The PDK used here is IHP SG13G2 with a modified .lib file: the timing, capacitance and power values were changed, while the .lef, .gds and wire RC files are unchanged. All results below are for the modified .lib, and differ from what the original PDK gives.

**src/rtl/alu_arbiter.sv**
```systemverilog
// rtl/alu_arbiter.sv - two-requester valid/ready arbiter in front of a shared ALU

package InstructionSetPkg;
    localparam int DataWidth      = 16;
    localparam int ImmediateWidth = 8;

    typedef enum logic [3:0] {
        MOVE = 4'd0,
        ADD  = 4'd1,
        ADC  = 4'd2,
        SUB  = 4'd3,
        DIV  = 4'd4,
        MOD  = 4'd5
    } eOperation;

    typedef struct packed {
        logic Sign;
        logic Overflow;
        logic Parity;
        logic Zero;
        logic Carry;
    } sFlags;
endpackage

module alu_arbiter
    import InstructionSetPkg::*;
#(
    parameter bit EnableRoundRobin = 1'b1,
    parameter int CountWidth       = 16
) (
    input  logic                      Clock,
    input  logic                      nReset,
    input  logic [1:0]                ReqValid,
    output logic [1:0]                ReqReady,
    input  eOperation                 ReqOperation [2],
    input  sFlags                     ReqFlags     [2],
    input  logic [ImmediateWidth-1:0] ReqImm       [2],
    input  logic [DataWidth-1:0]      ReqSrc       [2],
    input  logic [DataWidth-1:0]      ReqDest      [2],
    output logic [1:0]                RspValid,
    input  logic [1:0]                RspReady,
    output logic [DataWidth-1:0]      RspDest,
    output sFlags                     RspFlags,
    output logic                      RspError,
    output eOperation                 AluOperation,
    output sFlags                     AluInFlags,
    output logic [ImmediateWidth-1:0] AluImm,
    output logic [DataWidth-1:0]      AluSrc,
    output logic [DataWidth-1:0]      AluDest,
    input  logic [DataWidth-1:0]      AluOutDest,
    input  sFlags                     AluOutFlags,
    output logic [CountWidth-1:0]     GrantCount0,
    output logic [CountWidth-1:0]     GrantCount1
);

    typedef enum logic [1:0] {
        S_IDLE = 2'd0,
        S_EXEC = 2'd1,
        S_RESP = 2'd2
    } state_t;

    state_t                    state_q, state_d;
    logic                      last_grant_q, last_grant_d;
    logic                      grant_q, grant_d;
    eOperation                 op_q, op_d;
    sFlags                     flags_q, flags_d;
    logic [ImmediateWidth-1:0] imm_q, imm_d;
    logic [DataWidth-1:0]      src_q, src_d;
    logic [DataWidth-1:0]      dest_q, dest_d;
    logic [DataWidth-1:0]      rsp_dest_q, rsp_dest_d;
    sFlags                     rsp_flags_q, rsp_flags_d;
    logic                      rsp_error_q, rsp_error_d;
    logic [CountWidth-1:0]     cnt0_q, cnt0_d;
    logic [CountWidth-1:0]     cnt1_q, cnt1_d;
    logic                      sel;
    logic                      reject;
    logic [1:0]                req_ready;

    // Pick the requester to serve from the current valids and the last grant
    always_comb begin
        sel = 1'b0;
        if (ReqValid == 2'b11) begin
            sel = EnableRoundRobin ? ~last_grant_q : 1'b0;
        end else begin
            sel = ReqValid[1];
        end
    end

    // Divide or modulo by zero never reaches the ALU
    always_comb begin
        reject = 1'b0;
        if ((ReqOperation[sel] == DIV || ReqOperation[sel] == MOD) && ReqSrc[sel] == '0) begin
            reject = 1'b1;
        end
    end

    // Next-state and register updates for the IDLE/EXEC/RESP sequence
    always_comb begin
        state_d      = state_q;
        last_grant_d = last_grant_q;
        grant_d      = grant_q;
        op_d         = op_q;
        flags_d      = flags_q;
        imm_d        = imm_q;
        src_d        = src_q;
        dest_d       = dest_q;
        rsp_dest_d   = rsp_dest_q;
        rsp_flags_d  = rsp_flags_q;
        rsp_error_d  = rsp_error_q;
        cnt0_d       = cnt0_q;
        cnt1_d       = cnt1_q;
        req_ready    = 2'b00;
        case (state_q)
            S_IDLE: begin
                if (ReqValid != 2'b00) begin
                    req_ready[sel] = 1'b1;
                    grant_d        = sel;
                    last_grant_d   = sel;
                    op_d           = ReqOperation[sel];
                    flags_d        = ReqFlags[sel];
                    imm_d          = ReqImm[sel];
                    src_d          = ReqSrc[sel];
                    dest_d         = ReqDest[sel];
                    if (sel == 1'b0 && cnt0_q != '1) cnt0_d = cnt0_q + 1'b1;
                    if (sel == 1'b1 && cnt1_q != '1) cnt1_d = cnt1_q + 1'b1;
                    if (reject) begin
                        rsp_dest_d  = '0;
                        rsp_flags_d = ReqFlags[sel];
                        rsp_error_d = 1'b1;
                        state_d     = S_RESP;
                    end else begin
                        state_d = S_EXEC;
                    end
                end
            end
            S_EXEC: begin
                rsp_dest_d  = AluOutDest;
                rsp_flags_d = AluOutFlags;
                rsp_error_d = 1'b0;
                state_d     = S_RESP;
            end
            S_RESP: begin
                if (RspReady[grant_q]) state_d = S_IDLE;
            end
            default: state_d = S_IDLE;
        endcase
    end

    // State and datapath registers, cleared on asynchronous reset
    always_ff @(posedge Clock or negedge nReset) begin
        if (!nReset) begin
            state_q      <= S_IDLE;
            last_grant_q <= 1'b1;
            grant_q      <= 1'b0;
            op_q         <= eOperation'(4'd0);
            flags_q      <= '0;
            imm_q        <= '0;
            src_q        <= '0;
            dest_q       <= '0;
            rsp_dest_q   <= '0;
            rsp_flags_q  <= '0;
            rsp_error_q  <= 1'b0;
            cnt0_q       <= '0;
            cnt1_q       <= '0;
        end else begin
            state_q      <= state_d;
            last_grant_q <= last_grant_d;
            grant_q      <= grant_d;
            op_q         <= op_d;
            flags_q      <= flags_d;
            imm_q        <= imm_d;
            src_q        <= src_d;
            dest_q       <= dest_d;
            rsp_dest_q   <= rsp_dest_d;
            rsp_flags_q  <= rsp_flags_d;
            rsp_error_q  <= rsp_error_d;
            cnt0_q       <= cnt0_d;
            cnt1_q       <= cnt1_d;
        end
    end

    // Ready is forced low while reset is asserted so every output reads 0
    assign ReqReady     = nReset ? req_ready : 2'b00;
    assign RspValid     = (state_q == S_RESP) ? (grant_q ? 2'b10 : 2'b01) : 2'b00;
    assign RspDest      = rsp_dest_q;
    assign RspFlags     = rsp_flags_q;
    assign RspError     = rsp_error_q;
    assign AluOperation = op_q;
    assign AluInFlags   = flags_q;
    assign AluImm       = imm_q;
    assign AluSrc       = src_q;
    assign AluDest      = dest_q;
    assign GrantCount0  = cnt0_q;
    assign GrantCount1  = cnt1_q;

endmodule

```
**config.mk**
```make
export PLATFORM = ihp-sg13g2
export DESIGN_NAME = alu_arbiter
export DESIGN_NICKNAME = d
export VERILOG_FILES = /design/src/rtl/alu_arbiter.sv
export SDC_FILE = /design/constraint.sdc
export NUM_CORES = 1
export LEC_CHECK = 0
export ABC_AREA = 1
export BUFFER_PORTS_ARGS = -buffer_cell sg13g2_buf_1
export CAP_MARGIN = 20
export CELL_PAD_IN_SITES_DETAIL_PLACEMENT = 0
export CELL_PAD_IN_SITES_GLOBAL_PLACEMENT = 2
export CORE_AREA = 18 18 243 201
export CTS_BUF_LIST = sg13g2_buf_4 sg13g2_buf_8 sg13g2_buf_16
export DETAILED_ROUTE_END_ITERATION = 12
export DIE_AREA = 0 0 261 219
export LIB_FILES = /design/modified/sg13g2_stdcell_typ_1p20V_25C.lib
export PLACE_DENSITY_LB_ADDON = 0.1
export SKIP_LAST_GASP = 1
export SLEW_MARGIN = 20
export SYNTH_ARGS = -nofsm -noshare
export SYNTH_HDL_FRONTEND = slang
export SYNTH_SLANG_ARGS = --single-unit
```
**constraint.sdc**
```tcl
create_clock -name Clock -period 1.9 [get_ports Clock]
set_input_delay 0.285 -clock Clock [delete_from_list [all_inputs] [get_ports Clock]]
set_output_delay 0.285 -clock Clock [all_outputs]
set_load 0.03 [all_outputs]
```
**ihp-sg13g2_excerpts/config.mk**
```make
# Some lines of ihp-sg13g2/config.mk
# The design's config.mk overrides what is set with ?=.
export DONT_USE_CELLS += \
sg13g2_lgcp_1 \
sg13g2_sighold \
sg13g2_slgcp_1 \
sg13g2_dfrbp_2
export CORE_MARGIN ?= 17.5
export PLACE_DENSITY ?= 0.65
export MIN_ROUTING_LAYER    ?= Metal2
export MAX_ROUTING_LAYER    ?= Metal5
```
**ihp-sg13g2_excerpts/tech.lef**
```lef
# Some lines of ihp-sg13g2/lef/sg13g2_tech.lef
LAYER Metal2
  TYPE ROUTING ;
  DIRECTION VERTICAL ;
  PITCH 0.48 ;
  WIDTH 0.20 ;
END Metal2
LAYER Metal3
  TYPE ROUTING ;
  DIRECTION HORIZONTAL ;
  PITCH 0.42 ;
  WIDTH 0.20 ;
END Metal3
LAYER Metal4
  TYPE ROUTING ;
  DIRECTION VERTICAL ;
  PITCH 0.48 ;
  WIDTH 0.20 ;
END Metal4
LAYER Metal5
  TYPE ROUTING ;
  DIRECTION HORIZONTAL ;
  PITCH 0.42 ;
  WIDTH 0.20 ;
END Metal5
# Some lines of ihp-sg13g2/lef/sg13g2_stdcell.lef
SITE CoreSite
  CLASS CORE ;
  SIZE 0.48 BY 3.78 ;
END CoreSite
```
**ihp-sg13g2_excerpts/setRC.tcl**
```tcl
# Some lines of ihp-sg13g2/setRC.tcl
# kohm/um and pF/um, for estimates until the routed wires are extracted.
set_layer_rc -layer Metal2 -resistance 2.53519E-03 -capacitance 1.69121E-04
set_layer_rc -layer Metal3 -resistance 1.54329E-03 -capacitance 1.82832E-04
set_layer_rc -layer Metal4 -resistance 6.31424E-04 -capacitance 1.66454E-04
set_layer_rc -layer Metal5 -resistance 6.84051E-04 -capacitance 8.57431E-05
set_wire_rc -signal -resistance 2.07259E-03 -capacitance 1.73072E-04
set_wire_rc -clock -resistance 2.48603E-03 -capacitance 1.44812E-04
```
**ihp-sg13g2_excerpts/modified/cells.lib**
```liberty
/* modified .lib: these are not the original PDK's values */
/* An excerpt, not the whole library; the values are the modified ones that the flow read. Cells:
   for some kinds of gate, the type with the most instances after synthesis. Some cells of the worst
   setup path after layout are included. Delay tables are given for some arcs of that path, cut to
   the rows and columns near its slews and loads. Further tables are examples, with their first few
   index points only. Everything else is left out. */
/* /design/modified/sg13g2_stdcell_typ_1p20V_25C.lib (modified) */
library (sg13g2_stdcell_typ_1p20V_25C) {
  delay_model : table_lookup;
  capacitive_load_unit (1,pf);
  leakage_power_unit : "1pW";
  time_unit : "1ns";
  voltage_unit : "1V";
  input_threshold_pct_fall : 50;
  input_threshold_pct_rise : 50;
  nom_voltage : 1.2;
  output_threshold_pct_fall : 50;
  output_threshold_pct_rise : 50;
  slew_lower_threshold_pct_fall : 20;
  slew_lower_threshold_pct_rise : 20;
  slew_upper_threshold_pct_fall : 80;
  slew_upper_threshold_pct_rise : 80;
  power_lut_template (POWER_7x7ds1) {
    variable_1 : input_transition_time;
    variable_2 : total_output_net_capacitance;
  }
  lu_table_template (TIMING_DELAY_7x7ds1) {
    variable_1 : input_net_transition;
    variable_2 : total_output_net_capacitance;
  }
  power_lut_template (passive_POWER_7x1ds1) {
    variable_1 : input_transition_time;
  }
  cell (sg13g2_a21oi_1) {
    area : 9.072;
    cell_leakage_power : 92.7264;
    pin (Y) {
      direction : "output";
      function : "!((A1*A2)+B1)";
      timing () {
        related_pin : "A1";
        timing_sense : negative_unate;
        timing_type : combinational;
        cell_fall (TIMING_DELAY_7x7ds1) {
          index_1 ("0.0186, 0.0966");
          index_2 ("0.001, 0.0234");
          values ( \
            "0.0359334, 0.122192", \
            "0.0624557, 0.160421" \
          );
        }
      }
      internal_power () {
        related_pin : "B1";
        rise_power (POWER_7x7ds1) {
          index_1 ("0.0186, 0.0966, 0.174");
          index_2 ("0.001, 0.0234, 0.039");
          values ( \
            "0.00145515, 0.00174549, 0.00171871", \
            "0.00141658, 0.00158401, 0.00161517", \
            "0.00151651, 0.00153434, 0.00157295" \
          );
        }
      }
    }
    pin (A1) {
      direction : "input";
      capacitance : 0.00271253;
    }
    pin (A2) {
      direction : "input";
      capacitance : 0.00274454;
    }
    pin (B1) {
      direction : "input";
      capacitance : 0.00259046;
    }
  }
  cell (sg13g2_a21oi_2) {
    area : 14.5152;
    pin (Y) {
      direction : "output";
      function : "!((A1*A2)+B1)";
      timing () {
        related_pin : "A1";
        timing_sense : negative_unate;
        timing_type : combinational;
        cell_rise (TIMING_DELAY_7x7ds1) {
          index_1 ("0.0186, 0.0966, 0.174");
          index_2 ("0.001, 0.0468");
          values ( \
            "0.0388472, 0.162453", \
            "0.0612411, 0.191913", \
            "0.073018, 0.216599" \
          );
        }
      }
    }
    pin (A1) {
      direction : "input";
      capacitance : 0.00523174;
    }
    pin (A2) {
      direction : "input";
      capacitance : 0.00547225;
    }
    pin (B1) {
      direction : "input";
      capacitance : 0.0050761;
    }
  }
  cell (sg13g2_and2_1) {
    area : 9.072;
    cell_leakage_power : 83.9421;
    pin (X) {
      direction : "output";
      function : "(A*B)";
      timing () {
        related_pin : "A";
        timing_sense : positive_unate;
        timing_type : combinational;
        cell_rise (TIMING_DELAY_7x7ds1) {
          index_1 ("0.0186, 0.0966");
          index_2 ("0.001, 0.0234");
          values ( \
            "0.0649715, 0.13238", \
            "0.0965175, 0.16488" \
          );
        }
      }
    }
    pin (A) {
      direction : "input";
      capacitance : 0.00233916;
    }
    pin (B) {
      direction : "input";
      capacitance : 0.00233323;
    }
  }
  cell (sg13g2_buf_1) {
    area : 7.2576;
    cell_leakage_power : 105.904;
    pin (X) {
      direction : "output";
      function : "A";
      timing () {
        related_pin : "A";
        timing_sense : positive_unate;
        timing_type : combinational;
        cell_rise (TIMING_DELAY_7x7ds1) {
          index_1 ("0.0186, 0.0966, 0.174");
          index_2 ("0.001, 0.0234");
          values ( \
            "0.0427428, 0.0991709", \
            "0.0713579, 0.128336", \
            "0.0892577, 0.14687" \
          );
        }
      }
    }
    pin (A) {
      direction : "input";
      capacitance : 0.00205968;
    }
  }
  cell (sg13g2_buf_8) {
    area : 23.5872;
    pin (X) {
      direction : "output";
      function : "A";
      timing () {
        related_pin : "A";
        timing_sense : positive_unate;
        timing_type : combinational;
        cell_rise (TIMING_DELAY_7x7ds1) {
          index_1 ("0.0186, 0.0966, 0.174");
          index_2 ("0.001, 0.1872");
          values ( \
            "0.0480485, 0.110691", \
            "0.0805635, 0.144218", \
            "0.101717, 0.16706" \
          );
        }
      }
    }
    pin (A) {
      direction : "input";
      capacitance : 0.00779486;
    }
  }
  cell (sg13g2_dfrbpq_1) {
    area : 48.9888;
    cell_leakage_power : 546.252;
    pin (Q) {
      direction : "output";
      function : "IQ";
    }
    pin (CLK) {
      direction : "input";
      capacitance : 0.00274198;
      internal_power () {
        rise_power (passive_POWER_7x1ds1) {
          index_1 ("0.0186, 0.0966");
          values ( \
            "0.0086165, 0.00831519" \
          );
        }
      }
    }
    pin (D) {
      direction : "input";
      capacitance : 0.00140542;
    }
    pin (RESET_B) {
      direction : "input";
      capacitance : 0.00503579;
    }
    ff (IQ,IQN) {
      clear : "RESET_B'";
      clocked_on : "CLK";
      next_state : "D";
    }
  }
  cell (sg13g2_dfrbpq_2) {
    area : 50.8032;
    pin (Q) {
      direction : "output";
      function : "IQ";
      timing () {
        related_pin : "CLK";
        timing_sense : non_unate;
        timing_type : rising_edge;
        cell_rise (TIMING_DELAY_7x7ds1) {
          index_1 ("0.0186, 0.0966, 0.174");
          index_2 ("0.001, 0.0468");
          values ( \
            "0.222747, 0.318196", \
            "0.272687, 0.368124", \
            "0.306851, 0.402266" \
          );
        }
      }
    }
    pin (CLK) {
      direction : "input";
      capacitance : 0.00275127;
    }
    pin (D) {
      direction : "input";
      capacitance : 0.00140905;
    }
    pin (RESET_B) {
      direction : "input";
      capacitance : 0.00507941;
    }
    ff (IQ,IQN) {
      clear : "RESET_B'";
      clocked_on : "CLK";
      next_state : "D";
    }
  }
  cell (sg13g2_inv_1) {
    area : 5.4432;
    cell_leakage_power : 39.062;
    pin (Y) {
      direction : "output";
      function : "!(A)";
      internal_power () {
        related_pin : "A";
        rise_power (POWER_7x7ds1) {
          index_1 ("0.0186, 0.0966");
          index_2 ("0.001, 0.0234, 0.039");
          values ( \
            "0.00110841, 0.00142535, 0.00142099", \
            "0.00110808, 0.00124892, 0.00130488" \
          );
        }
      }
    }
    pin (A) {
      direction : "input";
      capacitance : 0.00321154;
    }
  }
  cell (sg13g2_inv_2) {
    area : 7.2576;
    pin (Y) {
      direction : "output";
      function : "!(A)";
      timing () {
        related_pin : "A";
        timing_sense : negative_unate;
        timing_type : combinational;
        cell_fall (TIMING_DELAY_7x7ds1) {
          index_1 ("0.0186, 0.0966");
          index_2 ("0.001, 0.0468");
          values ( \
            "0.0263003, 0.108934", \
            "0.0520115, 0.178218" \
          );
        }
      }
    }
    pin (A) {
      direction : "input";
      capacitance : 0.00635587;
    }
  }
  cell (sg13g2_mux2_1) {
    area : 18.144;
    cell_leakage_power : 165.047;
    pin (X) {
      direction : "output";
      function : "(!S*A0)+(S*A1)";
      timing () {
        related_pin : "A0";
        timing_sense : positive_unate;
        timing_type : combinational;
        cell_rise (TIMING_DELAY_7x7ds1) {
          index_1 ("0.0186, 0.0966");
          index_2 ("0.001, 0.0234, 0.039");
          values ( \
            "0.0956479, 0.181146, 0.234887", \
            "0.138643, 0.224544, 0.278402" \
          );
        }
      }
    }
    pin (A0) {
      direction : "input";
      capacitance : 0.00241908;
    }
    pin (A1) {
      direction : "input";
      capacitance : 0.00250961;
    }
    pin (S) {
      direction : "input";
      capacitance : 0.00439377;
    }
  }
  cell (sg13g2_nand4_1) {
    area : 10.8864;
    cell_leakage_power : 88.8246;
    pin (Y) {
      direction : "output";
      function : "!(A*B*C*D)";
      timing () {
        related_pin : "A";
        timing_sense : negative_unate;
        timing_type : combinational;
        cell_rise (TIMING_DELAY_7x7ds1) {
          index_1 ("0.0186, 0.0966, 0.174");
          index_2 ("0.001, 0.0234, 0.039");
          values ( \
            "0.0387012, 0.128868, 0.190264", \
            "0.0745859, 0.190277, 0.253527", \
            "0.0924017, 0.239247, 0.309551" \
          );
        }
      }
    }
    pin (A) {
      direction : "input";
      capacitance : 0.00218198;
    }
    pin (B) {
      direction : "input";
      capacitance : 0.00228786;
    }
    pin (C) {
      direction : "input";
      capacitance : 0.00230209;
    }
    pin (D) {
      direction : "input";
      capacitance : 0.0022795;
    }
  }
  cell (sg13g2_nor2_1) {
    area : 7.2576;
    cell_leakage_power : 66.3388;
    pin (Y) {
      direction : "output";
      function : "!(A+B)";
    }
    pin (A) {
      direction : "input";
      capacitance : 0.00237173;
    }
    pin (B) {
      direction : "input";
      capacitance : 0.00227687;
    }
  }
  cell (sg13g2_nor2b_1) {
    area : 9.072;
    pin (Y) {
      direction : "output";
      function : "!(A+!B_N)";
      timing () {
        related_pin : "A";
        timing_sense : negative_unate;
        timing_type : combinational;
        cell_fall (TIMING_DELAY_7x7ds1) {
          index_1 ("0.0186, 0.0966");
          index_2 ("0.001, 0.0234");
          values ( \
            "0.0317041, 0.106883", \
            "0.0624648, 0.173693" \
          );
        }
      }
    }
    pin (A) {
      direction : "input";
      capacitance : 0.00228031;
    }
    pin (B_N) {
      direction : "input";
      capacitance : 0.00176743;
    }
  }
  cell (sg13g2_o21ai_1) {
    area : 9.072;
    cell_leakage_power : 72.1848;
    pin (Y) {
      direction : "output";
      function : "!((A1+A2)*B1)";
      timing () {
        related_pin : "A1";
        timing_sense : negative_unate;
        timing_type : combinational;
        cell_rise (TIMING_DELAY_7x7ds1) {
          index_1 ("0.0186, 0.0966");
          index_2 ("0.001, 0.0234");
          values ( \
            "0.103604, 0.346622", \
            "0.14779, 0.39685" \
          );
        }
      }
    }
    pin (A1) {
      direction : "input";
      capacitance : 0.00246123;
    }
    pin (A2) {
      direction : "input";
      capacitance : 0.00243864;
    }
    pin (B1) {
      direction : "input";
      capacitance : 0.00234303;
    }
  }
  cell (sg13g2_xnor2_1) {
    area : 14.5152;
    cell_leakage_power : 157.761;
    pin (Y) {
      direction : "output";
      function : "!(A^B)";
      timing () {
        related_pin : "A";
        timing_sense : non_unate;
        timing_type : combinational;
        cell_rise (TIMING_DELAY_7x7ds1) {
          index_1 ("0.0186, 0.0966, 0.174");
          index_2 ("0.001, 0.0234, 0.039");
          values ( \
            "0.0734347, 0.25166, 0.373068", \
            "0.110616, 0.295087, 0.416987", \
            "0.133714, 0.332595, 0.455548" \
          );
        }
      }
    }
    pin (A) {
      direction : "input";
      capacitance : 0.00640884;
    }
    pin (B) {
      direction : "input";
      capacitance : 0.00580067;
    }
  }
}
```
# results with the modified .lib
---- Word-level counts from Yosys, hierarchy flattened ----
Index checks and enable logic that the tools add are counted.
storage, ports and cells
  word-level logic and storage cells ...... 93
  output and inout port bits .............. 107
  register bits after elaboration ......... 107
  bits of input ports ..................... 125
operators by class
  equality and inequality tests ........... 10
  bitwise logic cells ..................... 3
  magnitude comparators ................... 4
  reductions and logical operators ........ 14
  add/sub/neg operators ................... 2
  muxes and demuxes ....................... 39
operators by type and width
  cell                                                        count
  2-to-1 mux 16 bit                                           8
  adder 16 x 1 -> 16 bit, second input constant               2
  != test 16 bit, second input constant                       2
  case mux 16 bit (2 select lines)                            1
  2-to-1 mux 5 bit                                            5
  2-to-1 mux 8 bit                                            3
  logical NOT 16 bit                                          1
  2-to-1 mux 2 bit                                            8
  2-to-1 mux 4 bit                                            3
  case mux 5 bit (2 select lines)                             1
  AND reduction 3 bit                                         3
  equality test 4 x 3 -> 1 bit, second input constant         2
  2-to-1 mux 1 bit                                            7
  != test 2 bit, second input constant                        3
  case mux 2 bit (3 select lines)                             1
  equality test 2 bit, second input constant                  2
  logical AND 1 bit                                           4
  less-than comparator 1 x 2 -> 1 bit, second input constant  2
  AND reduction 2 bit                                         2
  nonzero test 2 bit                                          2
  equality test 2 x 1 -> 1 bit, second input constant         1
  >= comparator 2 bit, second input constant                  1
  logical NOT 2 bit                                           1
  inverter 1 bit                                              2
  5 further kinds                                             5

---- Depth between registers and ports, before layout ----
  word-level depth ........................ 13
  mapped depth ............................ 13
  depth with buffers taken out ............ 11

---- Least setup slack after synthesis ----
No wires, ideal clock.
  path type ............................... reg-to-reg
  start ................................... register cnt1_q[0] (netlist: GrantCount1[0])
  end ..................................... register cnt1_q[11] (netlist: GrantCount1[11])
  path slack .............................. -0.111 ns
  setup time .............................. 0.165 ns
  buffers on the path ..................... 3
  period minus slack after synthesis ...... 2.011 ns
  arrival time ............................ 1.846 ns
  stages on the path, launching flop included .. 12
  required time ........................... 1.735 ns
  cells stage by stage .................... dfrbpq_1 > buf_16 > and3_1 > nand4_1 > nor3_2 > nand4_1 > nor3_2 > nand4_1 > buf_4 > buf_16 > a21oi_2 > a21oi_2
between the ends
  longest elaborated chain between the ends .. 3
  elaborated cells on any way between the ends .. 4
  those cells by class .................... add/sub: 1; eq/ne: 1; reduce/logical: 2
RTL lines
  what                                                                            RTL line  RTL
  from (decl)                                                                     74        logic [CountWidth-1:0] cnt1_q, cnt1_d;
  from (signal assigned)                                                          178       cnt1_q <= cnt1_d;
  parallel branches: the longest is 3 deep, another holds adder 16 x 1 -> 16 bit  n/a
Parallel ways; which one is timed is not known.
A chain may end at the register's enable or synchronous reset.

---- Worst setup path after layout ----
  start ................................... register last_grant_q
  end ..................................... register src_q[12] (netlist: AluSrc[12])
between the ends
  longest elaborated chain between the ends .. 6
RTL lines
  what                                                  RTL line  RTL
  from (decl)                                           63        logic last_grant_q, last_grant_d;
  from (signal assigned)                                167       last_grant_q <= last_grant_d;
  inverter 1 bit                                        83        sel = EnableRoundRobin ? ~last_grant_q : 1'b0;
  2-to-1 mux 1 bit                                      82        if (ReqValid == 2'b11) begin
  inverter 1 -> 2 bit (implied by the code)             122       src_d = ReqSrc[sel];
  2-to-1 mux 16 bit (implied by the code) (3 in a row)  122
  to (signal assigned)                                  172       src_q <= src_d;
  to (decl)                                             68        logic [DataWidth-1:0] src_q, src_d;
No other way between the ends. The select of a mux whose other input is x is not followed.

---- Cells and area after synthesis, for the excerpt's cell types ----
instances and area
  cell type         count  area of all instances (µm²)
  dfrbpq_1          107    5241.8
  a21oi_1           68     616.9
  inv_1             65     353.8
  nor2_1            44     319.3
  a21oi_2           43     624.2
  o21ai_1           29     263.1
  and2_1            19     172.4
  buf_1             19     137.9
  xnor2_1           18     261.3
  nor2b_1           17     154.2
  nand4_1           15     163.3
  mux2_1            11     199.6
  buf_8             5      117.9
  other types (16)  110    1330.7
  total             570    9956.4

---- Worst setup path after layout, arc by arc ----
Loads are pin plus wire capacitance. Wire resistance can move a delay away from a plain table lookup.
launch
  path type ............................... reg-to-reg
  launch clock arrival .................... 0.2377 ns
arcs
  cell type         pins      transitions   input wire delay (ns)  input transition (ns)  output load (pF)  arc delay (ns)
  dfrbpq_2          CLK to Q  rise to rise  0.0000                 0.0254                 0.0132            0.2525
  inv_2             A to Y    rise to fall  0.0002                 0.0537                 0.0074            0.0522
  a21oi_2           A1 to Y   fall to rise  0.0001                 0.0347                 0.0248            0.1080
  buf_8             A to X    rise to rise  0.0007                 0.1151                 0.0259            0.0940
  buf_8             A to X    rise to rise  0.0006                 0.0260                 0.0148            0.0557
  nor2b_1           A to Y    rise to fall  0.0001                 0.0181                 0.0055            0.0465
  a21oi_1           B1 to Y   fall to rise  0.0001                 0.0437                 0.0092            0.0933
  buf_1             A to X    rise to rise  0.0001                 0.0922                 0.0042            0.0780
  buf_1             A to X    rise to rise  0.0000                 0.0254                 0.0036            0.0518
  buf_1             A to X    rise to rise  0.0000                 0.0213                 0.0055            0.0551
  buf_1             A to X    rise to rise  0.0001                 0.0272                 0.0032            0.0514
  buf_1             A to X    rise to rise  0.0000                 0.0200                 0.0077            0.0601
  [... 6 more ...]  n/a       n/a           n/a                    n/a                    n/a               n/a
  buf_1             A to X    rise to rise  0.0001                 0.0287                 0.0078            0.0636
  buf_1             A to X    rise to rise  0.0001                 0.0351                 0.0039            0.0560
  buf_1             A to X    rise to rise  0.0000                 0.0224                 0.0026            0.0481
  buf_1             A to X    rise to rise  0.0000                 0.0179                 0.0027            0.0468
  buf_1             A to X    rise to rise  0.0000                 0.0182                 0.0032            0.0483
  buf_1             A to X    rise to rise  0.0000                 0.0199                 0.0049            0.0531
  buf_1             A to X    rise to rise  0.0000                 0.0253                 0.0074            0.0613
  buf_1             A to X    rise to rise  0.0001                 0.0337                 0.0044            0.0570
  buf_1             A to X    rise to rise  0.0000                 0.0242                 0.0046            0.0538
  buf_1             A to X    rise to rise  0.0000                 0.0243                 0.0059            0.0572
  buf_1             A to X    rise to rise  0.0001                 0.0286                 0.0066            0.0605
  a21oi_1           A1 to Y   rise to fall  0.0001                 0.0310                 0.0026            0.0463
at the end point
  arrival time ............................ 2.2316 ns
  required time ........................... 1.9796 ns
  path slack .............................. -0.2520 ns

# results with the modified .lib
==> results.sh <==
export IMPL_synth_seq_cells=107
export IMPL_fmax_mhz=465
export IMPL_comb_power_share_pct=39.6
export IMPL_grt_overflow=0
export IMPL_rr_endpoint="AluSrc[12]"
export IMPL_clock_sinks=107
export IMPL_status="finished with violations"
export IMPL_setup_viol=27
export IMPL_rows=48
export IMPL_required_ns=1.98
export IMPL_clockBufferDepth=2
export IMPL_rr_worst_depth=29
export IMPL_syn_inst=570
export IMPL_grt_pass1_wl_um=43000
export IMPL_start_util_pct=24.4
export IMPL_dieArea_sq_mm=0.0572
export IMPL_grt_setup_unrepaired="true"
export IMPL_crit_path_start="last_grant_q"
export IMPL_final_cell_mix="buf_1 (436), dfrbpq_1 (99), inv_1 (76)"
export IMPL_r2r_slack_ns=-0.25
export IMPL_h_tree_depth=4
export IMPL_syn_avg_cell_area_sq_um=17.5
export IMPL_gp_congestion=0.585
export IMPL_seqPwrFrac_pct=44.2
export IMPL_multi_input_comb_area_sq_mm=0.00395
export IMPL_wl_um=29500
export IMPL_place_ws_ns=-0.277
export IMPL_cp_slowest_cell="dfrbpq_2"
export IMPL_clk_pin_slew_worst_paths_ns=0.03
export IMPL_clk_latency_ns=0.24
export IMPL_max_cap_violations=0
export IMPL_slew_viol_final=0
export IMPL_netlist_area_sq_mm=0.00996
export IMPL_drv_fanout=1
export IMPL_yosysSeqAreaShare_pct=52.6
export IMPL_p_int_mw=5.07
export IMPL_p_leak_nw=1410
export IMPL_grt_pass1_vias=5869
export IMPL_placed_area_sq_mm=0.0123
export IMPL_final_common_cell="buf_1"
export IMPL_yosysWarnings=1
export IMPL_area_growth_synth_to_final_pct=42.8
export IMPL_clkPwrFrac_pct=16.2
export IMPL_r2r_start="last_grant_q"
export IMPL_cp_common_cell="buf_1"
export IMPL_hold_end="AluOperation[0]"
export IMPL_antenna_found_initial=0
export IMPL_postCtsHoldBufs=0
export IMPL_taps=0
export IMPL_switchingPower_mw=3.52
export IMPL_via_per_inst=5.32
export IMPL_hold_viol=0
export IMPL_syn_nets=695
export IMPL_nNetsFinal=1156
export IMPL_fill_cells=2743
export IMPL_seq_area_sq_mm=0.00526
export IMPL_holdPathStages=3
export IMPL_min_period_over_period_pct=113
export IMPL_drc_errors=0
export IMPL_fin_util_pct=34.9
export IMPL_holdWs_ns=0.227
export IMPL_hpwl_um=23500
export IMPL_cts_tree="built"
export IMPL_grt_max_degree=17
export IMPL_port_buffers=231
export IMPL_cts_root_buf="buf_8"
export IMPL_critPathKind="flop to flop"
export IMPL_antenna_cells=0
export IMPL_drive_gt1_share_pct=15.2
export IMPL_grt_total_usage_pct=6.64
export IMPL_fp_dieW_um=261
export IMPL_synth_distinct_cells=29
export IMPL_vias=5556
export IMPL_clock_skew_ns=0.00721
export IMPL_vdd_ir_drop_max_v=0.0102
export IMPL_io_pins=232
export IMPL_maxSlewHeadroom_pct=91.5
export IMPL_detail_route_antenna_nets=0
export IMPL_core_sq_mm=0.0408
export IMPL_hold_path_startpoint="ReqOperation[0]"
export IMPL_fin_crit_ns=2.15
export IMPL_worst_slew_pin_slew_ns=0.213
export IMPL_finalSetupTns_ns=-3.01
export IMPL_cp_max_fo=4
export IMPL_slowest_delay_ns=0.25
export IMPL_startpoint_type="flop"
export IMPL_fp_dieH_um=219
export IMPL_dr_pass1_iters=4
export IMPL_switching_share_pct=41.0
export IMPL_route_detailed_wl_per_inst_um=28.2
export IMPL_cts_buffers_inserted=17
export IMPL_hold_class="primary input to flop"
export IMPL_cp_end_kind="flop"
export IMPL_p_per_area_mw_per_mm2=604
export IMPL_stdcell_area_sq_mm=0.0142
export IMPL_fin_ws_ns=-0.252
export IMPL_violations="fanout limit, setup timing"
export IMPL_drt_iter0_markers=176
export IMPL_cp_arrival_ns=2.23
-- stage by stage --
step	total power, mW	instances
6_report	8.59	1044
3_3_place_gp	6.96	906
5_1_grt	9.25	1044
4_1_cts	8.56	991
2_1_floorplan	5.81	570
3_5_place_dp	7.01	906
-- worst max-delay path by stage --
stage | endpoint | slack (ns) | depth (start not counted)
global placement | RspDest[6] | -0.24 | 17
finish | AluSrc[12] | -0.25 | 29
floorplan | GrantCount1[11] | -0.02 | 11
global route | AluSrc[12] | -0.46 | 29
CTS | RspDest[10] | -0.11 | 16
detailed placement | RspDest[4] | -0.28 | 17
-- flip-flops by register name (all words and copies together), names as in the netlist, 4 cells and up --
name          flops
AluDest          16
AluImm            8
AluInFlags        5
AluOperation      4
AluSrc           16
GrantCount0      16
GrantCount1      16
RspDest          16
RspFlags          5
-- timing repair --
action                                  4_1_cts  5_1_grt
cloned                                        0        0
endpoints found under the setup margin       30       56
pin swaps                                     6        7
gates resized for setup                      14       44
setup buffers                                54       71
-- critical path, delay by kind of cell (launching register included) --
kind / cells / cell delay (ns)
buf+inv: 25 / 1.46
flops: 1 / 0.25
compound gates: 3 / 0.25
simple gates: 1 / 0.05
-- cells by family after synthesis --
kind of cell           share of synthesized area [%]
AO/OA/AOI/OAI                                   20.6
AND/OR/NAND/NOR                                 13.3
flip-flops                                      52.6
buffers and inverters                           8.82
XOR/XNOR                                        2.62
multiplexers                                    2.00
-- Yosys cell counts --
cell	number	area share, %
dfrbpq_1	107	53
a21oi_1	68	6.2
inv_1	65	3.6
nor2_1	44	3.2
a21oi_2	43	6.3
o21ai_1	29	2.6
a22oi_1	27	2.9
a21o_1	19	2.4
and2_1	19	1.7
buf_1	19	1.4
xnor2_1	18	2.6
nor2b_1	17	1.5
nand2_1	15	1.1
nand4_1	15	1.6
mux2_1	11	2.0
nor3_2	10	1.6
buf_2	7	0.64
nand2_2	6	0.66
nand2b_1	6	0.55
buf_8	5	1.2
buf_4	4	0.58
buf_16	3	1.4
nor2b_2	3	0.38
and3_1	2	0.26
nand3_1	2	0.18
nor3_1	2	0.18
nor4_1	2	0.22
a221oi_1	1	0.15
inv_4	1	0.11
-- power by group through the flow --
stage / logic (mW) / registers [mW] / clock network [mW]
CTS: 3.29 / 3.82 / 1.45
floorplan: 1.22 / 4.59 / 0
finish: 3.40 / 3.80 / 1.39
global route: 3.81 / 3.90 / 1.54
global placement: 3.14 / 3.82 / 0
detailed placement: 3.18 / 3.83 / 0
-- layer usage --
layer,GRT usage [%],vias to the layer above,wire [um]
Metal1,-,2947,-
Metal2,15.0,2550,14600
Metal3,11.8,59,14500
Metal4,0,0,329
Metal5,0,-,0
-- area by class of cell --
type | count | area share [%]
Inverter | 66 | 2.67
Timing Repair Buffer | 480 | 26.7
Clock inverter | 15 | 0.574
Multi-Input combinational cell | 359 | 27.8
Clock buffer | 17 | 5.27
Sequential cell | 107 | 37.0
Note: power is estimated with default switching activity, not from simulation.
